<file path="src/rtl/collision_detector.sv">
// rtl/collision_detector.sv - scans the obstacle slot table against the shrunk t-rex box and drives the sticky crash flag
// Optional macro COLLISION_HIT_INDEX_EN adds hit_idx, the slot that first set crash.
module collision_detector #(
  parameter int MAX_OBSTACLES = 4,
  parameter int MARGIN        = 2
) (
  input  logic                             clk,
  input  logic                             rst,
  input  logic                             update,
  input  logic signed [11:0]               trex_x,
  input  logic signed [11:0]               trex_y,
  input  logic [9:0]                       trex_w,
  input  logic [9:0]                       trex_h,
  output logic [$clog2(MAX_OBSTACLES)-1:0] obs_idx,
  input  logic                             obs_valid,
  input  logic signed [11:0]               obs_x,
  input  logic signed [11:0]               obs_y,
  input  logic [9:0]                       obs_w,
  input  logic [9:0]                       obs_h,
  output logic                             busy,
  output logic                             done,
`ifdef COLLISION_HIT_INDEX_EN
  output logic [$clog2(MAX_OBSTACLES)-1:0] hit_idx,
`endif
  output logic                             crash
);
  localparam int IW = $clog2(MAX_OBSTACLES);
  localparam logic signed [12:0] M1 = 13'(MARGIN);
  localparam logic signed [12:0] M2 = 13'(2 * MARGIN);
  localparam logic [IW-1:0] LAST = IW'(MAX_OBSTACLES - 1);

  typedef enum logic [1:0] {IDLE, FETCH, CHECK, DONE} state_t;
  state_t state, state_nx;

  logic signed [12:0] ta_x, ta_y, ta_w, ta_h;
  logic               ta_empty;
  logic signed [12:0] nt_x, nt_y, nt_w, nt_h;
  logic signed [12:0] ob_x, ob_y, ob_w, ob_h;
  logic               nt_empty, ob_empty, hit;

  // 13-bit signed keeps edge + size from wrapping for any 12-bit position and 10-bit size
  always_comb begin
    nt_x     = {trex_x[11], trex_x} + M1;
    nt_y     = {trex_y[11], trex_y} + M1;
    nt_w     = $signed({3'b000, trex_w}) - M2;
    nt_h     = $signed({3'b000, trex_h}) - M2;
    nt_empty = ($signed({3'b000, trex_w}) <= M2) || ($signed({3'b000, trex_h}) <= M2);
    ob_x     = {obs_x[11], obs_x} + M1;
    ob_y     = {obs_y[11], obs_y} + M1;
    ob_w     = $signed({3'b000, obs_w}) - M2;
    ob_h     = $signed({3'b000, obs_h}) - M2;
    ob_empty = ($signed({3'b000, obs_w}) <= M2) || ($signed({3'b000, obs_h}) <= M2);
    hit      = obs_valid && !ta_empty && !ob_empty &&
               (ta_x < ob_x + ob_w) && (ob_x < ta_x + ta_w) &&
               (ta_y < ob_y + ob_h) && (ob_y < ta_y + ta_h);
  end

  always_ff @(posedge clk) begin
    if (rst) state <= IDLE;
    else     state <= state_nx;
  end

  always_comb begin
    state_nx = state;
    busy     = 1'b0;
    done     = 1'b0;
    case (state)
      IDLE:  if (update) state_nx = FETCH;
      FETCH: begin
        busy     = 1'b1;
        state_nx = CHECK;
      end
      CHECK: begin
        busy     = 1'b1;
        state_nx = (hit || obs_idx == LAST) ? DONE : FETCH;
      end
      DONE: begin
        done     = 1'b1;
        state_nx = IDLE;
      end
      default: state_nx = IDLE;
    endcase
  end

  always_ff @(posedge clk) begin
    if (rst) begin
      obs_idx  <= '0;
      crash    <= 1'b0;
      ta_x     <= '0;
      ta_y     <= '0;
      ta_w     <= '0;
      ta_h     <= '0;
      ta_empty <= 1'b1;
`ifdef COLLISION_HIT_INDEX_EN
      hit_idx  <= '0;
`endif
    end else begin
      if (state == IDLE && update) begin
        obs_idx  <= '0;
        ta_x     <= nt_x;
        ta_y     <= nt_y;
        ta_w     <= nt_w;
        ta_h     <= nt_h;
        ta_empty <= nt_empty;
      end
      if (state == CHECK) begin
        if (hit) begin
          crash <= 1'b1;
`ifdef COLLISION_HIT_INDEX_EN
          if (!crash) hit_idx <= obs_idx;
`endif
        end else if (obs_idx != LAST) begin
          obs_idx <= obs_idx + IW'(1);
        end
      end
    end
  end

endmodule
</file>
<file path="config.mk">
export PLATFORM = asap7
export DESIGN_NAME = collision_detector
export DESIGN_NICKNAME = d
export VERILOG_FILES = /design/src/rtl/collision_detector.sv
export SDC_FILE = /design/constraint.sdc
export NUM_CORES = 1
export LEC_CHECK = 0
export ABC_AREA = 1
export BUFFER_PORTS_ARGS = -buffer_cell BUFx2_ASAP7_75t_R
export CORE_MARGIN = 1
export CORE_UTILIZATION = 45
export CORNER = TC
export DETAILED_ROUTE_END_ITERATION = 16
export PLACE_DENSITY = 0.75
export SETUP_SLACK_MARGIN = 2.0
export SYNTH_ARGS = -nofsm -noshare
export SYNTH_HDL_FRONTEND = slang
export SYNTH_SLANG_ARGS = --single-unit
</file>
<file path="constraint.sdc">
# times in ps, capacitances in fF
create_clock -name clk -period 1530 [get_ports clk]
set_input_delay 76.5 -clock clk [delete_from_list [all_inputs] [get_ports clk]]
set_output_delay 76.5 -clock clk [all_outputs]
set_load 1 [all_outputs]
</file>
<file path="asap7_excerpts/config.mk">
# Some lines of asap7/config.mk
# The design's config.mk overrides what is set with ?=.
export DONT_USE_CELLS          = *x1p*_ASAP7* *xp*_ASAP7*
export DONT_USE_CELLS          += SDF* ICG*
export IO_PLACER_H             ?= M4
export IO_PLACER_V             ?= M5
export PLACE_DENSITY ?= 0.60
export MIN_ROUTING_LAYER       ?= M2
export MIN_CLK_ROUTING_LAYER   ?= M4
export MAX_ROUTING_LAYER       ?= M7
</file>
<file path="asap7_excerpts/tech.lef">
# Some lines of asap7/lef/asap7_tech_1x_201209.lef
LAYER M2
  TYPE ROUTING ;
  DIRECTION HORIZONTAL ;
  WIDTH 0.018 ;
  PITCH 0.045 0.036 ;
END M2
LAYER M3
  TYPE ROUTING ;
  DIRECTION VERTICAL ;
  PITCH 0.036 ;
  WIDTH 0.018 ;
END M3
LAYER M4
  TYPE ROUTING ;
  DIRECTION HORIZONTAL ;
  PITCH 0.048 ;
  WIDTH 0.024 ;
END M4
LAYER M5
  TYPE ROUTING ;
  DIRECTION VERTICAL ;
  PITCH 0.048 ;
  WIDTH 0.024 ;
END M5
LAYER M6
  TYPE ROUTING ;
  DIRECTION HORIZONTAL ;
  PITCH 0.064 ;
  WIDTH 0.032 ;
END M6
LAYER M7
  TYPE ROUTING ;
  DIRECTION VERTICAL ;
  PITCH 0.064 ;
  WIDTH 0.032 ;
  TYPE ROUTING ;
  DIRECTION VERTICAL ;
END M7
# Some lines of asap7/lef/asap7sc7p5t_28_R_1x_220121a.lef
SITE asap7sc7p5t
  CLASS CORE ;
  SIZE 0.054 BY 0.270 ;
END asap7sc7p5t
</file>
<file path="asap7_excerpts/setRC.tcl">
# Some lines of asap7/setRC.tcl
# kohm/um and fF/um, for estimates until the routed wires are extracted.
set_layer_rc -layer M2 -resistance 4.62311E-02 -capacitance 1.84542E-01
set_layer_rc -layer M3 -resistance 3.63251E-02 -capacitance 1.53955E-01
set_layer_rc -layer M4 -resistance 2.03083E-02 -capacitance 1.89434E-01
set_layer_rc -layer M5 -resistance 1.93005E-02 -capacitance 1.71593E-01
set_layer_rc -layer M6 -resistance 1.18619E-02 -capacitance 1.76146E-01
set_layer_rc -layer M7 -resistance 1.25311E-02 -capacitance 1.47030E-01
set_wire_rc -signal -resistance 3.23151E-02 -capacitance 1.73323E-01
set_wire_rc -clock -resistance 5.13971E-02 -capacitance 1.44549E-01
</file>
<file path="asap7_excerpts/cells.lib">
/* An excerpt, not the whole library; the values are those that the flow read. Cells: for some kinds
   of gate, the type with the most instances after synthesis of run 1. Some cells of the worst setup
   path after layout of run 1 are included. Some of that path's arcs have their delay table, in
   full. Of an arc's conditions, only those that set its delay on the path are kept. Further tables
   are examples, with their first few index points only. All files have the units and conditions of
   the first. Other cells, attributes and tables are omitted. */
/* asap7/lib/NLDM/asap7sc7p5t_INVBUF_RVT_TT_nldm_220122.lib.gz */
library (asap7sc7p5t_INVBUF_RVT_TT_nldm_211120) {
  delay_model : table_lookup;
  capacitive_load_unit (1,ff);
  leakage_power_unit : "1pW";
  time_unit : "1ps";
  voltage_unit : "1V";
  input_threshold_pct_fall : 50;
  input_threshold_pct_rise : 50;
  nom_temperature : 25;
  nom_voltage : 0.7;
  output_threshold_pct_fall : 50;
  output_threshold_pct_rise : 50;
  slew_lower_threshold_pct_fall : 10;
  slew_lower_threshold_pct_rise : 10;
  slew_upper_threshold_pct_fall : 90;
  slew_upper_threshold_pct_rise : 90;
  operating_conditions (PVT_0P7V_25C) {
    process : 1;
    temperature : 25;
    voltage : 0.7;
  }
  cell (INVx1_ASAP7_75t_R) {
    area : 0.04374;
    leakage_power () {
      value : 51.1588;
    }
    pin (Y) {
      direction : output;
      function : "!A";
    }
    pin (A) {
      direction : input;
      capacitance : 0.619928;
    }
  }
}
/* asap7/lib/NLDM/asap7sc7p5t_SIMPLE_RVT_TT_nldm_211120.lib.gz */
library (asap7sc7p5t_SIMPLE_RVT_TT_nldm_211120) {
  lu_table_template (delay_template_7x7_x1) {
    variable_1 : input_net_transition;
    variable_2 : total_output_net_capacitance;
  }
  power_lut_template (power_template_7x7_x1) {
    variable_1 : input_transition_time;
    variable_2 : total_output_net_capacitance;
  }
  cell (FAx1_ASAP7_75t_R) {
    area : 0.20412;
    pin (CON) {
      direction : output;
      function : "(!A * !B) + (!A * !CI) + (!B * !CI)";
      timing () {
        related_pin : "CI";
        timing_sense : negative_unate;
        timing_type : combinational;
        when : "(!A * B)";
        cell_rise (delay_template_7x7_x1) {
          index_1 ("5, 10, 20, 40, 80, 160, 320");
          index_2 ("0.72, 1.44, 2.88, 5.76, 11.52, 23.04, 46.08");
          values ( \
            "18.5292, 24.3588, 35.7799, 58.4032, 103.493, 193.529, 373.62", \
            "20.0723, 25.8776, 37.3081, 60.1437, 105.255, 195.299, 375.353", \
            "23.0903, 28.9828, 40.3977, 63.193, 108.287, 198.24, 378.392", \
            "29.4827, 35.5839, 47.0042, 69.6555, 114.823, 204.723, 384.704", \
            "38.4409, 46.6601, 60.2238, 83.0802, 127.573, 217.715, 398.184", \
            "50.8361, 61.5532, 79.7082, 108.747, 155.583, 244.996, 424.536", \
            "67.4513, 81.5754, 105.874, 144.815, 205.82, 300.854, 479.231" \
          );
        }
      }
    }
    pin (SN) {
      direction : output;
      function : "(A * B * !CI) + (A * !B * CI) + (!A * B * CI) + (!A * !B * !CI)";
    }
    pin (A) {
      direction : input;
      capacitance : 1.82696;
    }
    pin (B) {
      direction : input;
      capacitance : 1.99671;
    }
    pin (CI) {
      direction : input;
      capacitance : 1.49446;
    }
  }
  cell (NAND2x1_ASAP7_75t_R) {
    area : 0.08748;
    leakage_power () {
      value : 91.2355;
    }
    pin (Y) {
      direction : output;
      function : "(!A) + (!B)";
      internal_power () {
        related_pin : "B";
        rise_power (power_template_7x7_x1) {
          index_1 ("5, 10, 20");
          index_2 ("0.72, 1.44, 2.88");
          values ( \
            "0.193895, 0.201608, 0.207855", \
            "0.186267, 0.19231, 0.1993", \
            "0.178721, 0.183319, 0.190284" \
          );
        }
      }
    }
    pin (A) {
      direction : input;
      capacitance : 0.990183;
    }
    pin (B) {
      direction : input;
      capacitance : 0.990331;
    }
  }
  cell (NOR2x1_ASAP7_75t_R) {
    area : 0.08748;
    leakage_power () {
      value : 82.0628;
    }
    pin (Y) {
      direction : output;
      function : "(!A * !B)";
      internal_power () {
        related_pin : "B";
        rise_power (power_template_7x7_x1) {
          index_1 ("5, 10, 20");
          index_2 ("0.72, 1.44");
          values ( \
            "0.228081, 0.232551", \
            "0.22085, 0.227728", \
            "0.215885, 0.21955" \
          );
        }
      }
    }
    pin (A) {
      direction : input;
      capacitance : 1.00136;
    }
    pin (B) {
      direction : input;
      capacitance : 1.01718;
    }
  }
  cell (NOR2x2_ASAP7_75t_R) {
    area : 0.1458;
    pin (Y) {
      direction : output;
      function : "(!A * !B)";
      timing () {
        related_pin : "B";
        timing_sense : negative_unate;
        timing_type : combinational;
        cell_rise (delay_template_7x7_x1) {
          index_1 ("5, 10, 20, 40, 80, 160, 320");
          index_2 ("1.44, 2.88, 5.76, 11.52, 23.04, 46.08, 92.16");
          values ( \
            "8.34589, 11.2507, 17.0118, 28.2723, 50.7796, 95.738, 185.601", \
            "9.89096, 12.8734, 18.6496, 29.9308, 52.5435, 97.4514, 187.264", \
            "12.4282, 16.01, 21.7877, 33.1574, 55.6265, 100.49, 190.381", \
            "15.8227, 20.4957, 27.949, 39.6375, 62.1807, 107.256, 196.874", \
            "20.1114, 26.5314, 36.6688, 52.0416, 75.9927, 120.925, 210.315", \
            "25.5267, 34.1195, 47.5992, 68.4126, 100.217, 147.987, 238.288", \
            "32.1251, 43.3743, 61.5303, 89.5269, 132.023, 196.224, 293.337" \
          );
        }
      }
    }
    pin (A) {
      direction : input;
      capacitance : 1.93079;
    }
    pin (B) {
      direction : input;
      capacitance : 2.05083;
    }
  }
}
</file>
Yosys cells after proc, flatten, opt, wreduce, memory -nomap -nowiden. Index checks and enable logic that the tools add are counted.

Memory bits (writable): 0. Bits in read-only memories: 0. Input bits: 92. Output and inout port bits: 5. Memories kept: 0. Latch bits: 0. Logic and storage cells: 59. Register bits: 58.

Equality and inequality tests: 6. Add/sub/neg operators: 13. Reductions and logical operators: 15. Mux-type cells: 9. Multiply operators: 0. Bitwise logic cells: 0. Div/mod/pow operators: 0. $lt $le $gt $ge: 8. Shifts and indexed selects: 0.

Operators by type and width (count): 12-bit by 3-bit adder with 13-bit output (second input constant) (4); 13-bit < comparator (4); 10-bit by 3-bit subtractor with 11-bit output (second input constant) (4); 10-bit by 3-bit <= comparator with 1-bit output (second input constant) (4); 13-bit by 11-bit adder with 13-bit output (2); 13-bit adder (2); 2-bit 2-to-1 mux (6); 2-bit case mux with 4 select lines (1); 1-bit logical AND (7); 2-bit equality test (second input constant) (3); 2-bit != test (second input constant) (2); 1-bit logical OR (3); 2-bit by 1-bit adder with 2-bit output (second input constant) (1); 2-bit by 1-bit equality test with 1-bit output (second input constant) (1); 1-bit logical NOT (2); 2-bit logical NOT (1); 1-bit 2-to-1 mux (2); 2-bit AND reduction (1); 2-bit OR reduction (1).

Depth between registers and ports, before layout. Gate-level depths: netlist of run 1.

Word-level depth: 11. Mapped depth: 25.

Worst setup path after synthesis of run 1. OpenSTA, ideal clock, no wires.

Kind: reg2reg. Start: reg ta_w[0]. End: reg obs_idx[0]. Clock period less this slack: 509.9 ps. Path buffers: 0. Required time: 1509.7 ps. Slack: 1020.1 ps. Library setup time: 20.3 ps. Arrival time: 489.6 ps. Stages on the path, launching flop included: 21. Cell sequence: DFFHQNx1 -> NOR2x1 -> FAx1 -> INVx1 -> FAx1 -> INVx1 -> NAND3x1 -> NOR2x1 -> OAI21x1 -> AND2x2 -> XOR2x2 -> NOR2x1 -> INVx1 -> OAI21x1 -> OAI21x1 -> AOI21x1 -> NOR3x1 -> OAI21x1 -> OAI21x1 -> OAI21x1 -> NOR2x2.

Cells in the longest elaborated chain, start to end: 7.

Ends and longest elaborated chain: start: declaration (line 35) `logic signed [12:0] ta_x, ta_y, ta_w, ta_h;`; start signal: assignment (line 102) `ta_w <= nt_w;`; 13-bit adder (line 54) `(ta_x < ob_x + ob_w) && (ob_x < ta_x + ta_w) &&`; 13-bit < comparator (line 54); 1-bit logical AND (2 in series) (line 54); 1-bit logical AND (line 55) `(ta_y < ob_y + ob_h) && (ob_y < ta_y + ta_h);`; 2-bit 2-to-1 mux (line 107) `if (hit) begin`; 2-bit 2-to-1 mux (line 106) `if (state == CHECK) begin`; end signal: assignment (line 113) `obs_idx <= obs_idx + IW'(1);`; end: declaration (line 14) `output logic [$clog2(MAX_OBSTACLES)-1:0] obs_idx,`.

Every way passes these cells. A chain may end at the register's enable or synchronous reset.

Worst setup path in the final report of run 1.
Start: reg ta_x[0]. End: reg obs_idx[0].

Cells in the longest elaborated chain, start to end: 7.

Ends and longest elaborated chain: start: declaration (line 35); start signal: assignment (line 100) `ta_x <= nt_x;`; 13-bit adder or 13-bit < comparator (tied branches) (line 54); 13-bit < comparator or 1-bit logical AND (tied branches) (line 54, 53); 1-bit logical AND (*) (2 in series) (line 54); 1-bit logical AND (*) (line 55); 2-bit 2-to-1 mux (*) (line 107); 2-bit 2-to-1 mux (*) (line 106).

Every way passes the cells marked *; elsewhere a longest branch is shown, timed or not.

Use of the excerpt's cells after synthesis of run 1.
Cells by type: INVx1 (count 198, total area 8.661 µm²); NAND2x1 (count 151, total area 13.209 µm²); NOR2x1 (count 133, total area 11.635 µm²); NOR2x2 (count 12, total area 1.750 µm²); FAx1 (count 8, total area 1.633 µm²); other types (34) (count 657, total area 88.734 µm²); total (count 1159, total area 125.621 µm²).

Worst setup path after layout of run 1, arc by arc. Loads are pin plus wire capacitance. Wire resistance can move a delay away from a plain table lookup.

Kind: reg2reg. Launch clock arrival: 60.6 ps.

Arcs: DFFHQNx1 (pins CLK->QN, edge in and out rise->rise, input wire delay 0.0 ps, slew at the input 31.5 ps, output load 3.52 fF, arc delay 70.6 ps); NOR2x1 (pins A->Y, edge in and out rise->fall, input wire delay 0.2 ps, slew at the input 43.3 ps, output load 1.53 fF, arc delay 23.0 ps); FAx1 (pins CI->CON, edge in and out fall->rise, input wire delay 0.1 ps, slew at the input 23.1 ps, output load 4.90 fF, arc delay 57.2 ps); INVx1 (pins A->Y, edge in and out rise->fall, input wire delay 0.5 ps, slew at the input 104.2 ps, output load 1.64 fF, arc delay 27.4 ps); FAx1 (pins CI->CON, edge in and out fall->rise, input wire delay 0.1 ps, slew at the input 32.6 ps, output load 2.12 fF, arc delay 38.4 ps); INVx1 (pins A->Y, edge in and out rise->fall, input wire delay 0.4 ps, slew at the input 58.9 ps, output load 2.78 fF, arc delay 28.0 ps); NAND3x1 (pins C->Y, edge in and out fall->rise, input wire delay 0.1 ps, slew at the input 32.3 ps, output load 1.06 fF, arc delay 25.5 ps); NOR2x1 (pins B->Y, edge in and out rise->fall, input wire delay 0.0 ps, slew at the input 25.8 ps, output load 4.73 fF, arc delay 27.7 ps); OAI21x1 (pins A2->Y, edge in and out fall->rise, input wire delay 0.5 ps, slew at the input 41.6 ps, output load 1.83 fF, arc delay 23.4 ps); AND2x2 (pins B->Y, edge in and out rise->rise, input wire delay 0.1 ps, slew at the input 30.5 ps, output load 1.83 fF, arc delay 27.7 ps); XOR2x2 (pins A->Y, edge in and out rise->rise, input wire delay 0.1 ps, slew at the input 14.0 ps, output load 2.08 fF, arc delay 26.1 ps); NOR2x1 (pins B->Y, edge in and out rise->fall, input wire delay 0.1 ps, slew at the input 15.6 ps, output load 1.81 fF, arc delay 14.6 ps); INVx1 (pins A->Y, edge in and out fall->rise, input wire delay 0.0 ps, slew at the input 28.0 ps, output load 1.31 fF, arc delay 16.6 ps); OAI21x1 (pins B->Y, edge in and out rise->fall, input wire delay 0.1 ps, slew at the input 18.9 ps, output load 1.16 fF, arc delay 13.6 ps); OAI21x1 (pins A2->Y, edge in and out fall->rise, input wire delay 0.1 ps, slew at the input 14.8 ps, output load 1.28 fF, arc delay 15.1 ps); AOI21x1 (pins A2->Y, edge in and out rise->fall, input wire delay 0.2 ps, slew at the input 19.3 ps, output load 1.68 fF, arc delay 13.9 ps); NOR3x1 (pins B->Y, edge in and out fall->rise, input wire delay 0.2 ps, slew at the input 18.4 ps, output load 1.26 fF, arc delay 17.1 ps); OAI21x1 (pins B->Y, edge in and out rise->fall, input wire delay 0.0 ps, slew at the input 20.4 ps, output load 1.65 fF, arc delay 15.7 ps); OAI21x1 (pins A2->Y, edge in and out fall->rise, input wire delay 0.1 ps, slew at the input 17.7 ps, output load 2.11 fF, arc delay 19.2 ps); OAI21x1 (pins A2->Y, edge in and out rise->fall, input wire delay 0.1 ps, slew at the input 26.8 ps, output load 2.16 fF, arc delay 16.9 ps); NOR2x2 (pins B->Y, edge in and out fall->rise, input wire delay 0.2 ps, slew at the input 55.3 ps, output load 0.60 fF, arc delay 14.3 ps).

Arrival time: 595.9 ps. Required time: 1577.6 ps. Slack: 981.6 ps.

==> metrics.yaml, run 1 <==
timing:
  finClkSkew_ps: 3.85
  fmax_ghz: 1.82
  fin_crit_ps: 548
  tightest_slew_ps: 251
  setup_viol: 0
  tns_ps: 0
  rsz0062_at_grt: "false"
  whs_ps: 34.0
  timing.final.crit_share_pct: 35.8
  finalHoldViolCount: 0
  relSlewSlack_pct: 21.6
  slew_viol_final: 0
global_routing:
  track_usage_pct: 7.93
  grt_pass1_wl_microns: 3770
  grt_start_max_net_pins: 50
  grt_remaining_overflow: 0
  grt_pass1_vias: 8639
yosys:
  synth.avg_cell_area_sq_um: 0.108
  synth_simple_gate_area_share_pct: 32.8
  ys_seq_area_share_pct: 12.5
  synthAdderAreaFrac_pct: 1.72
  synth_compound_area_share_pct: 29.1
  ys_ff_latch: 54
  synthDistinctLibCells: 39
  synth_xor_area_share_pct: 14.6
  synth.net_count: 1259
  synth_warnings: 1
  synth_comb_area_leader: "simple AND/OR/NAND/NOR gates"
  synthCells: 1159
  netlist_area_sq_um: 126
routing:
  drc: 0
  routed_via_density: 6.53
  firstDrtPassIters: 4
  drt_iter0_drc: 134
  routedWlPerCell_microns: 1.61
  antenna_left: 0
  dr_total_vias: 8873
  drt-total-wl_microns: 2190
setup_path:
  crit_slowest_cell: "DFFHQNx1"
  cp-start-kind: "flop"
  cp_max_fo: 5
  cp_cell_sequence: "NOR2x1, FAx1, INVx1, FAx1, INVx1, NAND3x1, NOR2x1, OAI21x1, AND2x2, XOR2x2, NOR2x1, INVx1, OAI21x1, OAI21x1, AOI21x1, NOR3x1, OAI21x1, OAI21x1, OAI21x1, NOR2x2"
  timing.critical_path.arrival_ps: 596
  cpPeakStageDelay_ps: 71
  crit_type: "reg2reg"
  crit_path_end_kind: "flop"
  critPathRequiredTime_ps: 1578
  cpMostUsedCell: "OAI21x1"
finish:
  diodes: 0
  final_net_count: 1335
  final_cell_mix: "INVx1, NAND2x1, NOR2x1"
  area_delta_synth_final_pct: 7.52
  fill_cells: 1525
  layout.cells.non_filler: 1358
  multi_input_area_sq_um: 98.3
  fin_area_sq_um: 135
  drive_above_1_share_pct: 29.4
  final_common_cell: "INVx1"
  regArea_sq_um: 15.7
floorplanning:
  core_sq_um: 274
  die_w_microns: 18.7
  io_pins: 97
  dieHeight_microns: 18.7
  initial_core_util_pct: 45.9
  dieArea_sq_um: 350
  rows: 61
cts:
  clock-sinks: 54
  cts_setup_buffers: 0
  cts_max_level: 2
  clock_path_buffers: 2
  post_cts_resized: 0
  clkLatencyLatePin_ps: 60
  cts-root-buf: "BUFx4"
  cts.clk_slew.worst_paths_ps: 31
  cts_tree: "done"
  cts_buffers: 5
  cts_hold_buf: 0
worst_hold_path:
  hold_path.class: "in2reg"
placement:
  place.gp.congestion: 0.559
  place_area_sq_um: 134
  io_buffers: 96
  placedCellCount: 1350
  dpl.hpwl_microns: 1930
power_and_ir_drop:
  power.density_nw_per_um2: 1450
  peakVddDrop_mv: 0.721
  total_power_w: 0.000196
  total_leakage_power_nw: 101
status:
  outcome: "finished clean"
flow_run:
  maxCapViolCount: 0
[stage by stage]
step / utilization [%] / setup WS, ps
final: 49.3 / 982
after global routing: 49.3 / 957
after global placement: 48.9 / 995
after CTS: 49.3 / 984
after detailed placement: 48.9 / 986
after floorplan: - / 1020
[per-layer routing]
layer / vias to the layer above / GRT usage (%) / wire (microns)
M5: 0 / 0.963 / 46
M7: - / 0 / 0
M6: 0 / 0 / 0
M3: 270 / 16.8 / 1100
M4: 55 / 1.75 / 120
M2: 4737 / 18.8 / 921
M1: 3811 / - / -
[cell usage after synthesis]
cell | instances | area [sq um]
AOI221x1 | 2 | 0.408
BUFx6f | 3 | 0.437
NAND3x2 | 2 | 0.583
AND3x1 | 20 | 1.75
NOR2x1 | 133 | 11.6
INVx2 | 8 | 0.467
AOI22x1 | 6 | 0.875
XNOR2x2 | 21 | 3.37
OR3x1 | 10 | 0.875
AOI21x1 | 114 | 13.3
AND2x4 | 2 | 0.292
OAI21x1 | 91 | 10.6
AND5x1 | 3 | 0.350
AOI211x1 | 3 | 0.525
NAND3x1 | 25 | 4.01
OAI22x1 | 3 | 0.437
OA211x2 | 15 | 1.75
INVx1 | 198 | 8.66
NOR2x2 | 12 | 1.75
FAx1 | 8 | 1.63
BUFx2 | 23 | 1.68
BUFx3 | 1 | 0.0875
XOR2x1 | 1 | 0.175
OR5x1 | 1 | 0.117
DFFHQNx1 | 54 | 15.7
XNOR2x1 | 2 | 0.350
AO32x1 | 1 | 0.117
AO221x1 | 1 | 0.146
OR2x2 | 7 | 0.612
NAND2x2 | 12 | 1.75
AND3x2 | 1 | 0.102
AO21x1 | 39 | 3.41
NOR3x1 | 7 | 1.12
AND2x2 | 35 | 3.06
XOR2x2 | 90 | 14.4
MAJx2 | 4 | 0.525
OA21x2 | 49 | 5.00
BUFx12f | 1 | 0.262
NAND2x1 | 151 | 13.2
[critical path: cells and delay by family (launching register included)]
family                   cells  cell delay (ps)
AND/OR/NAND/NOR              7              150
AO/OA/AOI/OAI                7              118
adder cells (fa/ha/maj)      2               96
buffers and inverters        3               72
flip-flops                   1               71
XOR/XNOR                     1               26
[logic make-up after synthesis]
kind of cell	count (synthesis)
AOI/OAI and AO/OA	324
xor gates and xnor gates	114
adders and majority gates	12
buffers and inverters	234
DFF	54
and+or+nand+nor	421
[power breakdown]
group | switching [W] | total (W) | internal (W)
Clock | 0.0000143 | 0.0000299 | 0.0000156
Sequential | 0.00000518 | 0.0000507 | 0.0000455
Combinational | 0.0000668 | 0.000115 | 0.0000486
Total | 0.0000862 | 0.000196 | 0.000110
[area by class of cell]
cell class	count	share of cell area, %
well taps	122	2.63
clock buffers	7	0.853
clock inverters	1	0.0756
flip-flops and latches	54	11.7
repair buffers	97	5.25
inverters	206	6.77
multi-input cells	871	72.8
[flip-flops by register name, indices dropped and copies added, names as in the netlist]
register and count:
ta_empty 1, ta_x 13, ta_y 13, obs_idx 2, crash 1, state 2, ta_h 11, ta_w 11
[worst paths after layout]
path,startpoint,endpoint,slack (ps),depth (start not counted)
hold reg to reg,ta_y[1]$_SDFFE_PP0P_,ta_y[1]$_SDFFE_PP0P_,53,1
hold / removal,trex_x[0],ta_x[0]$_SDFFE_PP0P_,34,2
setup / recovery,ta_x[0]$_SDFFE_PP0P_,obs_idx[0]$_SDFF_PP0_,982,20
setup reg to reg,ta_x[0]$_SDFFE_PP0P_,obs_idx[0]$_SDFF_PP0_,982,20
Power figures use the tool's default switching activity.
==> run 2, diff against run 1 <==
--- a/config.mk
+++ b/config.mk
@@ -5,13 +5,13 @@
 export SDC_FILE = /design/constraint.sdc
 export NUM_CORES = 1
 export LEC_CHECK = 0
-export ABC_AREA = 1
+export ABC_AREA = 0
 export BUFFER_PORTS_ARGS = -buffer_cell BUFx2_ASAP7_75t_R
 export CORE_MARGIN = 1
 export CORE_UTILIZATION = 45
 export CORNER = TC
 export DETAILED_ROUTE_END_ITERATION = 16
-export PLACE_DENSITY = 0.75
+export PLACE_DENSITY = 0.78
 export SETUP_SLACK_MARGIN = 2.0
 export SYNTH_ARGS = -nofsm -noshare
 export SYNTH_HDL_FRONTEND = slang
==> constraint.sdc (replaced) <==
# times in ps, capacitances in fF
create_clock -name clk -period 500 [get_ports clk]
set_input_delay 25 -clock clk [delete_from_list [all_inputs] [get_ports clk]]
set_output_delay 25 -clock clk [all_outputs]
set_load 1 [all_outputs]
==> metrics.yaml, run 2 <==
status:
  outcome: "finished, violations left"
  violations: "setup timing"
setup_path:
  crit_type: "reg2reg"
  critPathRequiredTime_ps: 550  # -1028 ps
  timing.critical_path.arrival_ps: 631  # +35 ps
  cp_max_fo: 5  # unchanged
  crit_path_end_kind: "flop"
  cp-start-kind: "flop"
  crit_slowest_cell: "DFFHQNx1"
  r2r_setup_slack_ps: -81  # -1063 ps
  cp_cell_sequence: "NOR2x1, FAx1, INVx1, FAx1, INVx1, FAx1, MAJx2, MAJx2, AO21x2, OR4x1, AND3x1, AO22x1, AO32x1, AOI21x1, AOI21x1, OR5x1, AO211x2, OR3x1, AOI21x1"
  cpPeakStageDelay_ps: 61  # -9 ps
timing:
  tightest_slew_ps: 273  # +21.6 ps
  finalHoldViolCount: 0  # unchanged
  rsz0062_at_grt: "true"
  fmax_ghz: 1.72  # -5.6%
  setup_viol: 4  # +4
  worst_slack_ps: -81.1  # -1063 ps
  fin_crit_ps: 581  # +32.7 ps
  slew_viol_final: 0  # unchanged
  finClkSkew_ps: 5.17  # +1.32 ps
  relSlewSlack_pct: 14.8  # -6.8 points
  timing.final.crit_share_pct: 116  # +80 points
floorplanning:
  io_pins: 97  # unchanged
  dieHeight_microns: 18.1  # -3.4%
  rows: 59  # -3.3%
  core_sq_um: 255  # -6.7%
  die_w_microns: 18.1  # -3.4%
  dieArea_sq_um: 326  # -6.8%
  initial_core_util_pct: 45.5  # -0.40 points
power_and_ir_drop:
  peakVddDrop_mv: 1.92  # +170%
  total_leakage_power_nw: 111  # +9.8%
  power.density_nw_per_um2: 4360  # +200%
finish:
  drive_above_1_share_pct: 52.5  # +23 points
  layout.cells.non_filler: 1241  # -8.6%
  final_net_count: 1222  # -8.5%
  reg_top3: "ta_x (13), ta_y (13)"
  area_delta_synth_final_pct: 15.6
  finish.utilization_pct: 52.6  # +3.3 points
  final_cell_mix: "BUFx2, BUFx3, XNOR2x2"
  diodes: 0  # unchanged
global_routing:
  grt_remaining_overflow: 0  # unchanged
  grt_start_max_net_pins: 52  # +4.0%
  grt_pass1_vias: 8619  # -0.23%
  grt_pass1_wl_microns: 3850  # +2.1%
  track_usage_pct: 8.62  # +0.68 points
yosys:
  synth.avg_cell_area_sq_um: 0.122  # +13%
  synth.net_count: 1052  # -16%
  netlist_area_sq_um: 116  # -7.5%
  ys_seq_area_share_pct: 13.6  # +1.0 points
  synth_async_sr_flop_share_pct: 0  # unchanged
  ys_ff_latch: 54  # unchanged
  synth-main-ff-cell: "DFFHQNx1"
  synth_top_area_share_pct: 13.6  # +1.0 points
  synthDistinctLibCells: 43  # +10%
  yosysMostFrequentCell: "XNOR2x2"
  yosys-top-cells-area: "DFFHQNx1, XNOR2x2, OA211x2, XOR2x2, NAND2x1"
  synthCells: 952  # -18%
  yosys.area.top_type: "DFFHQNx1"
  synth_warnings: 1  # unchanged
  synth_common_cells: "XNOR2x2, INVx1, NAND2x1, OA211x2, DFFHQNx1"
routing:
  firstDrtPassIters: 4  # unchanged
  routedWlPerCell_microns: 1.89  # +17%
  m4RoutedLength_microns: 201  # +68%
  wl_m2_microns: 947  # +2.8%
  dr_total_vias: 9307  # +4.9%
  routed_via_density: 7.50  # +15%
  drt-total-wl_microns: 2350  # +7.1%
  antenna_left: 0  # unchanged
  drc: 0  # unchanged
  drt_iter0_drc: 281  # +110%
  wl_m3_microns: 1130  # +3.0%
placement:
  placedCellCount: 1221  # -9.6%
  io_buffers: 96  # unchanged
  place.gp.congestion: 0.570  # +2.0%
  dpl.hpwl_microns: 1940  # about the same
cts:
  clock_path_buffers: 2  # unchanged
  cts_tree: "done"
  cts-root-buf: "BUFx4"
  cts.clk_slew.worst_paths_ps: 33  # about the same
  clkLatencyLatePin_ps: 62  # about the same
  cts_buffers: 5  # unchanged
  clock-sinks: 54  # unchanged
  cts_max_level: 2  # unchanged
worst_hold_path:
  hold_path.class: "in2reg"
flow_run:
  maxCapViolCount: 0  # unchanged
-- run 2: cell count changes after synthesis, moves of 65 or more --
cell and change:
AOI21x1 -92, INVx1 -125, NAND2x1 -95, NOR2x1 -99, OAI21x1 -67, XNOR2x2 +65
-- run 2: cell families (layout without fill, tap and decap cells) --
| kind of cell | after synthesis | in the layout | synth area share [%] |
|---|---|---|---|
| AOI/OAI and AO/OA | 284 | 284 | 31.1 |
| DFF | 54 | 54 | 13.6 |
| buffers and inverters | 123 | 294 | 5.99 |
| adders and majority gates | 40 | 40 | 5.02 |
| and+or+nand+nor | 322 | 322 | 26.4 |
| xor gates and xnor gates | 129 | 129 | 17.9 |
-- run 2: report_power, final --
part | total [W] | leakage (nW) | internal, W | switching [W]
Combinational | 0.000341 | 97.6 | 0.000186 | 0.000155
Sequential | 0.000155 | 12.2 | 0.000141 | 0.0000144
Clock | 0.0000889 | 1.60 | 0.0000432 | 0.0000456
-- run 2: stage by stage --
| step | hold slack, ps | setup TNS (ps) | instance area, sq um | setup WS [ps] | power (W) |
|---|---|---|---|---|---|
| 6_report | 4.39 | -289 | 134 | -81.1 | 0.000585 |
| 5_1_grt | 1.84 | -375 | 134 | -103 | 0.000605 |
| 4_1_cts | 4.15 | -276 | 134 | -77.8 | 0.000585 |
| 3_5_place_dp | 54.5 | -296 | 132 | -81.8 | 0.000499 |
| 3_3_place_gp | 53.4 | -260 | 132 | -72.9 | 0.000495 |
| 2_1_floorplan | 20.7 | -256 | 116 | -74.8 | 0.000432 |
-- run 2: final timing paths --
check,endpoint,startpoint,cells past startpoint
worst min-delay path,ta_y[1]$_SDFFE_PP0P_,trex_y[1],3
worst max register to register,crash$_SDFFE_PP0P_,ta_h[0]$_SDFFE_PP0P_,19
worst max-delay path,crash$_SDFFE_PP0P_,ta_h[0]$_SDFFE_PP0P_,19
worst min register to register,crash$_SDFFE_PP0P_,crash$_SDFFE_PP0P_,1
-- run 2: cell type report --
cell class,instances,area [sq um]
Clock inverter,1,0.117
Tap cell,118,3.44
Fill cell,1289,121
Inverter,73,3.21
Timing Repair Buffer,213,17.3
Multi-Input combinational cell,775,93.5
Clock buffer,7,1.06
Sequential cell,54,15.7
-- run 2: critical path, delay by kind of cell, from the launching register on --
kind	cells	cell delay (ps)
flops	1	61
simple gates	5	167
compound gates	7	170
buf+inv	2	36
fa+ha+maj	5	129
-- run 2: layer usage --
layer	GRT usage [%]	part of all wire [%]
M2	20.6	40
M7	0	0
M5	1.47	2.7
M3	17.4	48
M4	2.30	8.6
M6	0	0
-- run 2: repair_timing --
item                                    in CTS  in global routing
hold buffers                                 9                  0
gates resized for setup                      0                  1
pin swaps                                    9                  2
endpoints found under the setup margin       4                  4
setup buffers                                3                  0
hold endpoints to repair                    16                  0
==> run 3, diff against run 2 <==
--- a/config.mk
+++ b/config.mk
@@ -5,7 +5,7 @@
 export SDC_FILE = /design/constraint.sdc
 export NUM_CORES = 1
 export LEC_CHECK = 0
-export ABC_AREA = 0
+export ABC_AREA = 1
 export BUFFER_PORTS_ARGS = -buffer_cell BUFx2_ASAP7_75t_R
 export CORE_MARGIN = 1
 export CORE_UTILIZATION = 45
==> metrics.yaml, run 3 (synthesis results as in run 1) <==
setup_path:
  rr_endpoint: "obs_idx[0]$_SDFF_PP0_"
  timing.critical_path.arrival_ps: 569  # -62 ps
  cp_max_fo: 3  # -2
  crit_family: "compound AO/OA/AOI/OAI gates"
  cp.depth: 23  # +4
  cp_cell_sequence: "INVx1, NAND2x1, INVx1, FAx1, INVx1, FAx1, INVx1, FAx1, INVx1, AO221x1, NAND2x1, OAI21x1, AO21x1, AOI21x1, XOR2x2, NAND2x1, OAI21x1, AOI21x1, INVx1, OAI21x1, OAI21x1, AND2x4, NOR2x2"
  reg2reg_from: "ta_h[0]$_SDFFE_PP0P_"
  critPathBufInv: 6  # +4
  critPathRequiredTime_ps: 547  # -3 ps
  cpPeakStageDelay_ps: 59  # -2 ps
  r2r_cells: 23  # +4
  crit_slowest_cell: "DFFHQNx1"
  cpMostUsedCell: "INVx1"
  crit_type: "reg2reg"
  cp-start-kind: "flop"
  r2r_setup_slack_ps: -22  # +59 ps
  crit_path_end_kind: "flop"
cts:
  cts-root-buf: "BUFx4"
  cts_tree: "done"
  cts.clk_slew.worst_paths_ps: 30  # -2 ps
  cts_max_level: 2  # unchanged
  clock-sinks: 54  # unchanged
  cts_buffers: 5  # unchanged
  clkLatencyLatePin_ps: 60  # -2 ps
  clock_path_buffers: 2  # unchanged
finish:
  final_cell_mix: "INVx1, NAND2x1, NOR2x1"
  area_delta_synth_final_pct: 9.85
  layout.cells.non_filler: 1395  # +12%
  diodes: 0  # unchanged
  reg_top3: "ta_x (13), ta_y (13)"
  final_net_count: 1373  # +12%
  drive_above_1_share_pct: 31.6  # -21 points
  final_common_cell: "INVx1"
placement:
  place.gp.congestion: 0.569  # -0.18%
  preCtsSetupSlack_ps: -23.7  # +58.2 ps
  dpl.hpwl_microns: 1970  # +1.9%
  placedCellCount: 1368  # +12%
  io_buffers: 96  # unchanged
worst_hold_path:
  hold_path.class: "in2reg"
  min_path_cells: 3  # unchanged
  min_to: "ta_w[8]$_SDFFE_PP0P_"
  hp-start: "trex_w[8]"
floorplanning:
  dieArea_sq_um: 350  # +7.2%
  core_sq_um: 274  # +7.2%
  die_w_microns: 18.7  # +3.6%
  dieHeight_microns: 18.7  # +3.6%
  initial_core_util_pct: 45.9  # +0.40 points
  rows: 61  # +3.4%
  io_pins: 97  # unchanged
routing:
  routedWlPerCell_microns: 1.60  # -15%
  wl_m3_microns: 1150  # +1.1%
  wl_m2_microns: 908  # -4.1%
  drt_iter0_drc: 90  # -68%
  m4RoutedLength_microns: 122  # -39%
  firstDrtPassIters: 4  # unchanged
  routed_via_density: 6.52  # -13%
  dr_total_vias: 9093  # -2.3%
  antenna_left: 0  # unchanged
  drc: 0  # unchanged
  drt-total-wl_microns: 2230  # -4.9%
power_and_ir_drop:
  total_leakage_power_nw: 105  # -5.3%
  peakVddDrop_mv: 2.35  # +22%
  total_power_w: 0.000599  # +2.3%
  power.density_nw_per_um2: 4340  # -0.41%
timing:
  tightest_slew_ps: 247  # -25.4 ps
  tns_ps: -66.0  # +223 ps
  slew_viol_final: 0  # unchanged
  finClkSkew_ps: 3.99  # -1.19 ps
  timing.final.crit_share_pct: 104  # -12 points
  setup_viol: 4  # unchanged
  rsz0062_at_grt: "true"
  worst_slack_ps: -21.9  # +59.2 ps
  relSlewSlack_pct: 22.7  # +7.9 points
  fin_crit_ps: 522  # -59.2 ps
  whs_ps: 1.90  # -2.48 ps
  finalHoldViolCount: 0  # unchanged
  fmax_ghz: 1.92  # +11%
status:
  outcome: "finished, violations left"
  violations: "setup timing"
global_routing:
  grt_remaining_overflow: 0  # unchanged
  grt_pass1_wl_microns: 3730  # -3.2%
  grt_start_max_net_pins: 48  # -7.7%
  track_usage_pct: 7.89  # -0.73 points
  grt_pass1_vias: 8714  # +1.1%
flow_run:
  maxCapViolCount: 0  # unchanged
[run 3: report_power, final]
group          switching, W  internal (W)  leakage (nW)
Combinational      0.000208      0.000156          91.9
Clock             0.0000411     0.0000401          1.38
Sequential        0.0000143      0.000139          12.2
[run 3: worst max-delay path by stage]
stage,from,endpoint,slack (ps)
after CTS,ta_h[0]$_SDFFE_PP0P_,obs_idx[0]$_SDFF_PP0_,-19
final,ta_h[0]$_SDFFE_PP0P_,obs_idx[0]$_SDFF_PP0_,-22
after detailed placement,ta_h[0]$_SDFFE_PP0P_,obs_idx[0]$_SDFF_PP0_,-24
after global routing,ta_h[0]$_SDFFE_PP0P_,obs_idx[0]$_SDFF_PP0_,-45
after floorplan,ta_w[0]$_SDFFE_PP0P_,obs_idx[0]$_SDFF_PP0_,-10
after global placement,ta_h[0]$_SDFFE_PP0P_,obs_idx[0]$_SDFF_PP0_,-12
[run 3: per-layer routing]
layer  GRT usage (%)  vias to the layer above  part of all wire (%)
M2              18.2                     4872                    41
M1                 -                     3886                     -
M4              1.68                       59                   5.5
M3              17.1                      276                    51
M5              1.12                        0                   2.4
M7                 0                        -                     0
M6                 0                        0                     0
[run 3: worst min-delay path, delay by kind of cell]
kind                      cells  cell delay, ps
AOI/OAI and AO/OA             1               8
buffers and inverters         1              19
xor gates and xnor gates      1              25
[run 3: through the flow]
stage | area (sq um) | utilization (%)
finish | 138 | 50.4
global placement | 135 | 49.4
detailed placement | 135 | 49.4
floorplan | 126 | -
CTS | 138 | 50.2
global route | 138 | 50.4
[run 3: layout make-up]
| class | count | area [sq um] |
|---|---|---|
| fill | 1527 | 136 |
| multi-input combinational | 871 | 98.3 |
| sequential | 54 | 15.7 |
| timing repair buffer | 135 | 10.2 |
| inverter | 206 | 9.14 |
| tap | 122 | 3.56 |
| clock buffer | 7 | 1.02 |
[run 3: repair_timing]
| item | in CTS | in global routing |
|---|---|---|
| endpoints found under the setup margin | 4 | 4 |
| hold buffers | 13 | 2 |
| resized for setup | 1 | 0 |
| setup buffers | 2 | 3 |
| hold endpoints to repair | 13 | 2 |
| pin swaps | 3 | 1 |
